`config.mk`:
```
export PLATFORM = ihp-sg13g2
export DESIGN_NAME = rf_operand_fetch
export DESIGN_NICKNAME = d
export VERILOG_FILES = /design/src/rtl/rf_pkg.sv /design/src/rtl/rf_scoreboard.sv /design/src/rtl/rf_operand_fetch.sv
export SDC_FILE = /design/constraint.sdc
export NUM_CORES = 1
export LEC_CHECK = 0
export ABC_AREA = 1
export BUFFER_PORTS_ARGS = -buffer_cell sg13g2_buf_2
export CAP_MARGIN = 20
export CORE_MARGIN = 22
export CORE_UTILIZATION = 25
export CTS_CLUSTER_SIZE = 6
export DETAILED_ROUTE_END_ITERATION = 10
export MAX_ROUTING_LAYER = Metal4
export SYNTH_ARGS = -nofsm -noshare
export SYNTH_HDL_FRONTEND = slang
export SYNTH_SLANG_ARGS = --single-unit
```
`constraint.sdc`:
```
create_clock -name clk -period 1.6 [get_ports clk]
set_input_delay 0.16 -clock clk [delete_from_list [all_inputs] [get_ports clk]]
set_output_delay 0.16 -clock clk [all_outputs]
set_load 0.01 [all_outputs]
```
`src/rtl/rf_pkg.sv`:
```
// Shared constants, FSM state type, instruction payload and address helpers
// for the register-file operand-fetch stage.
package rf_pkg;

   localparam int unsigned ADDR_W   = 16;
   localparam int unsigned DATA_W   = 64;
   localparam int unsigned OP_W     = 8;
   localparam int unsigned RF_DEPTH = 12;
   localparam int unsigned IDX_W    = 4;

   localparam logic [ADDR_W-1:0] RF_BASE = 16'h0100;
   localparam logic [ADDR_W-1:0] RF_END  = RF_BASE + ADDR_W'(RF_DEPTH);

   typedef enum logic [1:0] {
      IDLE,
      HAZARD,
      READ,
      ISSUE
   } state_t;

   typedef struct packed {
      logic [OP_W-1:0]   op;
      logic [ADDR_W-1:0] dst;
      logic [ADDR_W-1:0] src1;
      logic [ADDR_W-1:0] src2;
   } instr_t;

   function automatic logic in_range(input logic [ADDR_W-1:0] addr);
      return (addr >= RF_BASE) && (addr < RF_END);
   endfunction

   function automatic logic [IDX_W-1:0] addr_to_idx(input logic [ADDR_W-1:0] addr);
      return IDX_W'(addr - RF_BASE);
   endfunction

endpackage

```
`src/rtl/rf_scoreboard.sv`:
```
// Busy-bit scoreboard: one bit per register marks a result still in flight.
// Hazard queries see this cycle's write-back already retired.
import rf_pkg::*;

module rf_scoreboard (
   input  logic                clk,
   input  logic                reset_n,
   input  logic                set_en,
   input  logic [IDX_W-1:0]    set_idx,
   input  logic                clr_en,
   input  logic [IDX_W-1:0]    clr_idx,
   input  logic [IDX_W-1:0]    q_idx1,
   input  logic [IDX_W-1:0]    q_idx2,
   output logic                hazard_c,
   output logic [RF_DEPTH-1:0] busy
);

   localparam int unsigned SPAN = 2 ** IDX_W;

   logic [RF_DEPTH-1:0] set_mask;
   logic [RF_DEPTH-1:0] clr_mask;
   logic [RF_DEPTH-1:0] live;
   logic [SPAN-1:0]     live_ext;

   // Zero-extended view keeps lookups with unused index codes safe.
   always_comb begin
      set_mask = '0;
      clr_mask = '0;
      if (set_en) set_mask = RF_DEPTH'(1) << set_idx;
      if (clr_en) clr_mask = RF_DEPTH'(1) << clr_idx;
      live     = busy & ~clr_mask;
      live_ext = SPAN'(live);
      hazard_c = live_ext[q_idx1] | live_ext[q_idx2];
   end

   // Clear first, then set, so an issue on the write-back edge stays busy.
   always_ff @(posedge clk) begin
      if (!reset_n) busy <= '0;
      else          busy <= live | set_mask;
   end

endmodule

```
`src/rtl/rf_operand_fetch.sv`:
```
// Operand-fetch stage: hazard-checks a decoded instruction against the busy
// scoreboard, reads both sources from the register file and hands them to execute.
import rf_pkg::*;

module rf_operand_fetch (
   input  logic              clk,
   input  logic              reset_n,
   input  logic              i_valid,
   output logic              i_ready,
   input  logic [OP_W-1:0]   i_op,
   input  logic [ADDR_W-1:0] i_dst,
   input  logic [ADDR_W-1:0] i_src1,
   input  logic [ADDR_W-1:0] i_src2,
   output logic [ADDR_W-1:0] R_addr2,
   output logic [ADDR_W-1:0] R_addr3,
   input  logic [DATA_W-1:0] rData,
   input  logic [DATA_W-1:0] rData2,
   input  logic              wb_we,
   input  logic [ADDR_W-1:0] wb_addr,
   output logic              o_valid,
   input  logic              o_ready,
   output logic [OP_W-1:0]   o_op,
   output logic [ADDR_W-1:0] o_dst,
   output logic [DATA_W-1:0] o_a,
   output logic [DATA_W-1:0] o_b,
   output logic              err_addr
);

   state_t           state;
   instr_t           instr_q;
   logic [IDX_W-1:0] q_idx1;
   logic [IDX_W-1:0] q_idx2;
   logic             hazard_c;
   logic             req_ok_c;
   logic             set_en;
   logic             clr_en;
   logic [RF_DEPTH-1:0] busy;

   assign o_op  = instr_q.op;
   assign o_dst = instr_q.dst;

   assign req_ok_c = in_range(i_dst) && in_range(i_src1) && in_range(i_src2);
   assign set_en   = (state == ISSUE) && o_ready;
   assign clr_en   = wb_we && in_range(wb_addr);

   // In IDLE the offered sources are checked so a clean accept goes straight to READ.
   assign q_idx1 = (state == IDLE) ? addr_to_idx(i_src1) : addr_to_idx(instr_q.src1);
   assign q_idx2 = (state == IDLE) ? addr_to_idx(i_src2) : addr_to_idx(instr_q.src2);

   rf_scoreboard u_sb (
      .clk      (clk),
      .reset_n  (reset_n),
      .set_en   (set_en),
      .set_idx  (addr_to_idx(instr_q.dst)),
      .clr_en   (clr_en),
      .clr_idx  (addr_to_idx(wb_addr)),
      .q_idx1   (q_idx1),
      .q_idx2   (q_idx2),
      .hazard_c (hazard_c),
      .busy     (busy)
   );

   always_ff @(posedge clk) begin
      if (!reset_n) begin
         state    <= IDLE;
         i_ready  <= 1'b1;
         instr_q  <= '0;
         R_addr2  <= RF_BASE;
         R_addr3  <= RF_BASE;
         o_valid  <= 1'b0;
         o_a      <= '0;
         o_b      <= '0;
         err_addr <= 1'b0;
      end else begin
         err_addr <= 1'b0;
         case (state)
            IDLE: begin
               if (i_valid) begin
                  if (!req_ok_c) begin
                     err_addr <= 1'b1;
                  end else begin
                     instr_q <= '{op: i_op, dst: i_dst, src1: i_src1, src2: i_src2};
                     i_ready <= 1'b0;
                     if (hazard_c) begin
                        state <= HAZARD;
                     end else begin
                        state   <= READ;
                        R_addr2 <= i_src1;
                        R_addr3 <= i_src2;
                     end
                  end
               end
            end
            HAZARD: begin
               if (!hazard_c) begin
                  state   <= READ;
                  R_addr2 <= instr_q.src1;
                  R_addr3 <= instr_q.src2;
               end
            end
            READ: begin
               o_a     <= rData;
               o_b     <= rData2;
               o_valid <= 1'b1;
               state   <= ISSUE;
            end
            ISSUE: begin
               if (o_ready) begin
                  o_valid <= 1'b0;
                  i_ready <= 1'b1;
                  state   <= IDLE;
               end
            end
            default: state <= IDLE;
         endcase
      end
   end

endmodule

```
==> tab_implementation.tex, run 1 <==
\begin{tabular}{lr}
\hline
Metric & Value \\
\hline
\multicolumn{2}{l}{\textbf{Worst setup path}} \\
CP startpoint kind & flip-flop \\
Cell family with the largest share of critical-path delay & simple AND/OR/NAND/NOR gates \\
Worst path buffer plus inverter count & 6 \\
Required time of the critical path & roughly 1800 ps \\
Flop-to-flop setup slack & -250 ps \\
Series of cell instances along the critical path & nor2\_2, buf\_2, nand2\_2, o21ai\_1, buf\_8, buf\_2, nand3\_1, nand2\_2, nand3\_1, nand2\_1, nand2\_1, nand3\_1, buf\_4, a21oi\_2, nand2\_2, buf\_8, buf\_2, nand2\_2, nand2\_2, nor2b\_2 \\
Largest stage delay, worst path & about 180 ps \\
Worst Reg2Reg Path Length in Cells & 20 \\
Crit. End Element & flip-flop \\
Crit-path max FO & 8 \\
Worst EP arrival & 2000 ps \\
Launch instance of the worst register-to-register path & state[1]\$\_SDFFE\_PN0P\_ \\
Launch point of the critical path & state[1]\$\_SDFFE\_PN0P\_ \\
End of the worst register-to-register path & R\_addr2[6]\$\_SDFFE\_PN0P\_ \\
CP max stage cell & sg13g2\_dfrbpq\_2 \\
Critical path class & flip-flop to flip-flop \\
Most common cell type on the critical path & sg13g2\_nand2\_2 \\
\multicolumn{2}{l}{\textbf{Outcome}} \\
Violations in the final reports & setup timing \\
Run status & finished with violations \\
\multicolumn{2}{l}{\textbf{Power and ir drop}} \\
Switching part of the total power & between 20\% and 30\% \\
Leakage & approximately 3400 nW \\
Proportion of power drawn by combinational gates & between 10\% and 20\% \\
Clock Power Share & approximately a third \\
Worst supply voltage drop on vdd & 15.48 mV \\
Power spent charging and discharging nets & roughly 4.6 mW \\
Overall power consumption & a little over 20 mW \\
Reg power frac & between 40\% and 50\% \\
Pwr/cell area & between 600 and 700 mW/mm\^{}2 \\
Int Pwr & around 16 mW \\
\multicolumn{2}{l}{\textbf{Die}} \\
Cell Rows & 75 \\
Number of top-level pins & between 300 and 400 \\
Well-tap cell count & 0 \\
Width of the die & 329.1 microns \\
Die Y-Extent & between 300 and 400 microns \\
Area of the core & a little over 0.08 sq mm \\
Die Outline Area & roughly 0.11 sq mm \\
Initial core utilization & $\sim$25\% \\
\multicolumn{2}{l}{\textbf{CTS}} \\
Worst-Skew Late Latency & about 260 ps \\
CTS hold repair buffers & 0 \\
CTS tree & done \\
Clock buffer count from CTS & 48 \\
Clock slew seen by the registers of the worst setup and hold paths & roughly 20 ps \\
CTS sink cnt & $\sim$230 \\
Clk Tree Root Cell & sg13g2\_buf\_16 \\
CTS H-Tree Depth & 3 \\
Max Buffers Root-to-Sink & 3 \\
\multicolumn{2}{l}{\textbf{Timing}} \\
Final setup TNS & -7905 ps \\
Fin Hold WS & around 61 ps \\
Max-slew headroom & between 80 and 90\% \\
Setup repair after global routing missed its margin & yes \\
Final hold vios & 0 \\
Clock Skew & $\sim$3.5 ps \\
Period minus WS final & between 1500 and 2000 ps \\
Number of max-fanout violations in the final report & 0 \\
Endpoints failing setup & 34 \\
Top achievable clock speed & between 0.5 and 0.6 GHz \\
Worst-Margin Slew & 268.1 ps \\
Slew Limit Fails & 0 \\
Post-layout worst setup margin & -251.7 ps \\
Part of the cycle the worst path needs & 115.7\% \\
\multicolumn{2}{l}{\textbf{Global route}} \\
Number of global-route vias before repair & $\sim$11k \\
First-pass GRT wire length & 81.72 mm \\
All-Layer GR Usage & a little under a tenth \\
Maximum number of pins on one net before global-route repair & 9 \\
Total global routing overflow & 0 \\
Initial antenna violation count & 0 \\
\multicolumn{2}{l}{\textbf{Final layout}} \\
Ratio of cells with drive above 1 in the final layout & between 30\% and 40\% \\
Fraction of the core area covered by cells at the end of the flow & between 30\% and 40\% \\
Fin area & $\sim$0.03 sq mm \\
Fin cells & 2081 \\
Number of antenna repair diodes & 0 \\
Area growth syn-to-layout & 43.58\% \\
Net count, final & $\sim$2.3k \\
\multicolumn{2}{l}{\textbf{Flow run}} \\
Number of maximum-capacitance violations & 0 \\
\multicolumn{2}{l}{\textbf{Drt}} \\
Sum of routed wire length over all layers & approximately 57 mm \\
Iteration-0 DRC Markers & 375 \\
Routed via count divided by cell count & a little over 5 \\
Detail Route Antenna Nets & 0 \\
Vias & 10.53k \\
First drt pass iteration count & 5 \\
Count of unresolved DRC violations after routing & 0 \\
Average wire per cell in the routed design & about 27 microns \\
\multicolumn{2}{l}{\textbf{Placement}} \\
Placed cell count & slightly above 2k \\
Detailed Place HPWL & between 40 and 50 mm \\
Placer Congestion & 0.7872 \\
Post-placement worst setup slack & -430.1 ps \\
Area of placed instances & $\sim$0.026 sq mm \\
Number of I/O port buffers & 391 \\
\multicolumn{2}{l}{\textbf{Worst hold path}} \\
End of the worst hold path & o\_a[10]\$\_SDFFE\_PN0P\_ \\
Min-Delay Path Depth & 3 \\
Min-delay src & rData[10] \\
Path category of the worst min-delay check & input pin to flip-flop \\
\multicolumn{2}{l}{\textbf{Logic synthesis}} \\
Mean Syn Cell Area & roughly 16 sq um \\
Sequential element share of the synthesized area & $\sim$56\% \\
Area of the mapped netlist & slightly above 0.02 sq mm \\
Yosys synthesis warning count & 1 \\
Number of unique standard cell types used by synthesis & 25 \\
Cells after Synth & between 1k and 1.5k \\
Total of flip-flops plus latches after synthesis & approximately 230 \\
\hline
\end{tabular}
synthesized netlist by cell type, drive strengths merged:
cell | n | area (sq um)
nor2 | 52 | 395.5
nand3b | 1 | 12.70
nand2 | 144 | 1259
dfrbpq | 233 | 11410
a21oi | 177 | 1628
nor2b | 31 | 386.5
or4 | 1 | 14.52
o21ai | 182 | 1651
tiehi | 1 | 7.258
nand2b | 5 | 45.36
and3 | 17 | 215.9
nor4 | 7 | 76.20
nor3 | 26 | 235.9
inv | 227 | 1236
buf | 111 | 939.9
nand3 | 73 | 662.3
a221oi | 1 | 14.52
nand4 | 12 | 130.6
power groups by stage:
stage / Sequential [mW] / Clock (mW) / Combinational (mW)
floorplan: 9.79 / 0 / 1.85
global route: 9.72 / 6.81 / 4.41
finish: 9.65 / 6.45 / 4.01
global placement: 9.69 / 0 / 3.68
CTS: 9.66 / 6.58 / 3.89
detailed placement: 9.72 / 0 / 3.74
cell type report:
cell class | count | area [sq um]
Fill cell | 5201 | 51510
Sequential cell | 233 | 11420
Multi-Input combinational cell | 729 | 6860
Timing Repair Buffer | 605 | 5710
Clock buffer | 53 | 2252
Tie cell | 233 | 1691
Inverter | 227 | 1248
Clock inverter | 1 | 5.443
flip-flops by register name, summed over array words and instances, names as in the netlist, 2 cells and up:
signal and cells:
o_b 64, instr_q 32, u_sb.busy 12, o_dst 16, R_addr3 16, o_op 8
o_a 64, state 2, R_addr2 16
worst max path at each step:
stage / end / slack [ps] / cells after the start
floorplan: R_addr2[0]$_SDFFE_PN0P_ / -20 / 18
global placement: R_addr2[10]$_SDFFE_PN0P_ / -430 / 12
detailed placement: R_addr2[10]$_SDFFE_PN0P_ / -430 / 12
CTS: R_addr2[12]$_SDFFE_PN0P_ / -240 / 18
global route: R_addr2[11]$_SDFFE_PN0P_ / -370 / 20
finish: R_addr2[6]$_SDFFE_PN0P_ / -250 / 20
timing repair:
action / in CTS / in global routing
setup endpoints to repair: 66 / 78
gates resized for setup: 18 / 42
pin swaps: 4 / 29
setup buffers: 6 / 10
tightest hold or removal path, stage by stage:
cell and delay (ps):
sg13g2_buf_2 60, sg13g2_inv_1 30, sg13g2_a21oi_1 40
layer usage:
metal / global-route usage, % / wire (microns) / up-vias
Metal2: 16.12 / 29720 / 4668
Metal3: 11.14 / 26050 / 170
Metal4: 0.07124 / 1124 / 0
Metal1: - / - / 5689
Metal5: - / 0 / -
logic make-up (layout without fill, tap and decap cells):
group	Yosys count	after routing	share of synthesized area (%)
simple gates	369	369	16.90
compound gates	360	360	16.20
buf+inv	338	886	10.70
flops	233	233	56.16
other cells	1	233	0.03571
placed cells by master (no fill, tap or decap), types with 29 or more instances in the layout:
| cell type | instances |
|---|---|
| sg13g2_a21oi_1 | 168 |
| sg13g2_buf_1 | 159 |
| sg13g2_buf_16 | 54 |
| sg13g2_buf_2 | 416 |
| sg13g2_dfrbpq_1 | 232 |
| sg13g2_inv_1 | 225 |
| sg13g2_nand2_1 | 81 |
| sg13g2_nand2_2 | 63 |
| sg13g2_nand3_1 | 73 |
| sg13g2_nor2_1 | 34 |
| sg13g2_nor2b_2 | 29 |
| sg13g2_o21ai_1 | 182 |
| sg13g2_tiehi | 233 |
No activity file was read; power rests on OpenSTA's default activity.
==> run 2, diff against run 1 <==
--- a/config.mk
+++ b/config.mk
@@ -9,7 +9,7 @@
 export BUFFER_PORTS_ARGS = -buffer_cell sg13g2_buf_2
 export CAP_MARGIN = 20
 export CORE_MARGIN = 22
-export CORE_UTILIZATION = 25
+export CORE_UTILIZATION = 24
 export CTS_CLUSTER_SIZE = 6
 export DETAILED_ROUTE_END_ITERATION = 10
 export MAX_ROUTING_LAYER = Metal4
==> run 2 against run 1 <==
  * The flow still finishes with violations (setup timing)
  * Largest cell class unchanged
  * Sequential power is essentially flat
  * Clock skew grew 4.2 ps
  * Sequential cell count is the same
  * Global-route usage shrank 0.38 points
  * Combinational power grew 3%
  * Sequential share of layout area grew 0.14 points
  * Worst setup slack lost 11 ps
  * Wire length shrank 0.25%
  * Maximum frequency shrank 0.57%
  * Die area grew 3.6%
  * Non-clock buffer count shrank 13
  * Worst hold slack lost 5.1 ps
==> tab_implementation.tex, run 2 (same netlist as run 1, synthesis figures left out) <==
\begin{tabular}{lr}
\hline
Metric & Value \\
\hline
\multicolumn{2}{l}{\textbf{Outcome}} \\
Run status & finished with violations \\
Violations in the final reports & setup timing \\
\multicolumn{2}{l}{\textbf{Worst setup path}} \\
Launch instance of the worst register-to-register path & state[1]\$\_SDFFE\_PN0P\_ \\
Largest stage delay, worst path & 180 ps (about the same) \\
Worst EP arrival & 2000 ps (about the same) \\
CP startpoint kind & flip-flop \\
CP max stage cell & sg13g2\_dfrbpq\_2 \\
Worst Reg2Reg Path Length in Cells & 18 (-10\%) \\
Critical path class & flip-flop to flip-flop \\
Flop-to-flop setup slack & -260 ps (about the same) \\
Most common cell type on the critical path & sg13g2\_nand3\_1 \\
End of the worst register-to-register path & R\_addr3[4]\$\_SDFFE\_PN0P\_ \\
Crit. End Element & flip-flop \\
Series of cell instances along the critical path & nor2\_2, buf\_8, buf\_16, a21oi\_2, buf\_4, nand3\_1, nand3\_1, nand3\_1, nor2b\_2, nand3\_1, buf\_4, a21oi\_2, nand2\_2, buf\_8, buf\_16, nand2\_2, nand2\_2, nor2b\_2 \\
Required time of the critical path & 1740 ps (about the same) \\
Crit-path max FO & 8 (unchanged) \\
\multicolumn{2}{l}{\textbf{Die}} \\
Die Y-Extent & 335.0 microns (+1.8\%) \\
Cell Rows & 76 (+1.3\%) \\
Width of the die & 335.0 microns (+1.8\%) \\
Well-tap cell count & 0 (unchanged) \\
Initial core utilization & 24.32\% (-0.86 points) \\
Die Outline Area & 0.1122 sq mm (+3.6\%) \\
Number of top-level pins & 392 (unchanged) \\
Area of the core & 0.08356 sq mm (+3.6\%) \\
\multicolumn{2}{l}{\textbf{Drt}} \\
Sum of routed wire length over all layers & 56.75 mm (-0.25\%) \\
Highest metal used & Metal4 \\
Routed length on Metal4 & 1.265 mm (+13\%) \\
Iteration-0 DRC Markers & 483 (+29\%) \\
Routed length on Metal2 & 29.41 mm (-1.1\%) \\
Detail Route Antenna Nets & 0 (unchanged) \\
Routed via count divided by cell count & 5.138 (+1.6\%) \\
Count of unresolved DRC violations after routing & 0 (unchanged) \\
Metal3 wire length & 26.08 mm (+0.12\%) \\
Average wire per cell in the routed design & 27.44 microns (+0.37\%) \\
Vias & 10.63k (+0.93\%) \\
First drt pass iteration count & 4 (-1) \\
\multicolumn{2}{l}{\textbf{Global route}} \\
All-Layer GR Usage & 8.900\% (-0.38 points) \\
Number of global-route vias before repair & 11.12k (+1.5\%) \\
Initial antenna violation count & 0 (unchanged) \\
Total global routing overflow & 0 (unchanged) \\
Maximum number of pins on one net before global-route repair & 9 (unchanged) \\
First-pass GRT wire length & 81.92 mm (+0.25\%) \\
\multicolumn{2}{l}{\textbf{Power and ir drop}} \\
Overall power consumption & 20.28 mW (+0.86\%) \\
Pwr/cell area & 697.6 mW/mm\^{}2 (+1.2\%) \\
Worst supply voltage drop on vdd & 10.83 mV (-30\%) \\
Leakage & 3587 nW (+5.7\%) \\
\multicolumn{2}{l}{\textbf{CTS}} \\
CTS tree & done \\
Max Buffers Root-to-Sink & 3 (unchanged) \\
Worst-Skew Late Latency & 270 ps (about the same) \\
Clock slew seen by the registers of the worst setup and hold paths & 20 ps (about the same) \\
Clock buffer count from CTS & 48 (unchanged) \\
CTS sink cnt & 233 (unchanged) \\
Clk Tree Root Cell & sg13g2\_buf\_16 \\
CTS H-Tree Depth & 3 (unchanged) \\
\multicolumn{2}{l}{\textbf{Timing}} \\
Worst-Margin Slew & 363.9 ps (+95.81 ps) \\
Endpoints failing setup & 34 (unchanged) \\
Post-layout worst setup margin & -262.4 ps (-10.70 ps) \\
Fin Hold WS & 55.89 ps (-5.116 ps) \\
Max-slew headroom & 85.49\% (-3.8 points) \\
Setup repair after global routing missed its margin & yes \\
Final hold vios & 0 (unchanged) \\
Slew Limit Fails & 0 (unchanged) \\
Top achievable clock speed & 0.5369 GHz (-0.57\%) \\
Number of max-fanout violations in the final report & 0 (unchanged) \\
Clock Skew & 7.720 ps (+4.185 ps) \\
Period minus WS final & 1862 ps (+10.69 ps) \\
Part of the cycle the worst path needs & 116.4\% (+0.67 points) \\
\multicolumn{2}{l}{\textbf{Worst hold path}} \\
End of the worst hold path & o\_b[2]\$\_SDFFE\_PN0P\_ \\
Min-delay src & rData2[2] \\
Min-Delay Path Depth & 3 (unchanged) \\
Path category of the worst min-delay check & input pin to flip-flop \\
\multicolumn{2}{l}{\textbf{Final layout}} \\
Most common cell after layout, fill and taps aside & sg13g2\_buf\_2 \\
Top Registers & o\_a (64), o\_b (64), instr\_q (32) \\
Net count, final & 2269 (-0.57\%) \\
Most frequent cells in the layout & sg13g2\_buf\_2, sg13g2\_tiehi, sg13g2\_dfrbpq\_1, sg13g2\_inv\_1, sg13g2\_o21ai\_1 \\
Area growth syn-to-layout & 43.07\% \\
Ratio of cells with drive above 1 in the final layout & 30.22\% (+0.14 points) \\
Number of antenna repair diodes & 0 (unchanged) \\
\multicolumn{2}{l}{\textbf{Flow run}} \\
Number of maximum-capacitance violations & 0 (unchanged) \\
\multicolumn{2}{l}{\textbf{Placement}} \\
Number of I/O port buffers & 391 (unchanged) \\
Detailed Place HPWL & 47.33 mm (-1.3\%) \\
Placer Congestion & 0.7781 (-1.2\%) \\
\hline
\end{tabular}
-- run 2: cell count changes in the layout (fill, tap and decap cells not counted), sizes merged --
cell | before | now
buf | 658 | 645
-- run 2: stage by stage --
stage	TNS, ps	area (sq um)	util (%)	setup slack, ps	std cells
global placement	-30570	26410	31.60	-393.7	2006
floorplan	-494.6	22080	-	-18.50	1533
finish	-8518	29080	34.80	-262.4	2068
detailed placement	-36500	26410	31.60	-470.6	2006
global route	-13340	29080	34.80	-420.0	2068
CTS	-7707	28810	34.48	-244.2	2064
-- run 2: cell type report --
type	count	area, sq um
inverters	227	1245
clock buffers	53	2252
flip-flops and latches	233	11420
tie cells	233	1691
clock inverters	1	5.443
fillers	5384	54480
multi-input cells	729	6849
repair buffers	592	5621
-- run 2: layer usage --
layer	up-vias	GRT usage, %
Metal5	-	-
Metal4	0	0
Metal3	203	10.70
Metal2	4749	15.53
Metal1	5673	-
-- run 2: power breakdown --
group | switching, mW | internal [mW]
clock network | 2.03 | 4.48
registers | 0.360 | 9.27
logic | 2.25 | 1.89
total | 4.64 | 15.6
-- run 2: worst max-delay path by stage --
stage | from | to
6_report | state[1]$_SDFFE_PN0P_ | R_addr3[4]$_SDFFE_PN0P_
5_1_grt | state[1]$_SDFFE_PN0P_ | R_addr3[4]$_SDFFE_PN0P_
4_1_cts | state[0]$_SDFFE_PN0P_ | R_addr3[10]$_SDFFE_PN0P_
3_5_place_dp | i_dst[14] | R_addr3[9]$_SDFFE_PN0P_
2_1_floorplan | wb_addr[3] | R_addr2[0]$_SDFFE_PN0P_
3_3_place_gp | i_dst[14] | R_addr3[14]$_SDFFE_PN0P_
-- run 2: critical path, delay by kind of cell, from the launching register on --
family | cells | cell delay [ps]
DFF | 1 | 180
and+or+nand+nor | 10 | 730
buffers and inverters | 6 | 620
AOI/OAI and AO/OA | 2 | 210
-- run 2: timing repair --
action / in CTS / in global routing
pin swaps: 10 / 15
hold buffers: 0 / 0
resized for setup: 16 / 38
setup buffers: 4 / 4
setup endpoints to repair: 83 / 83
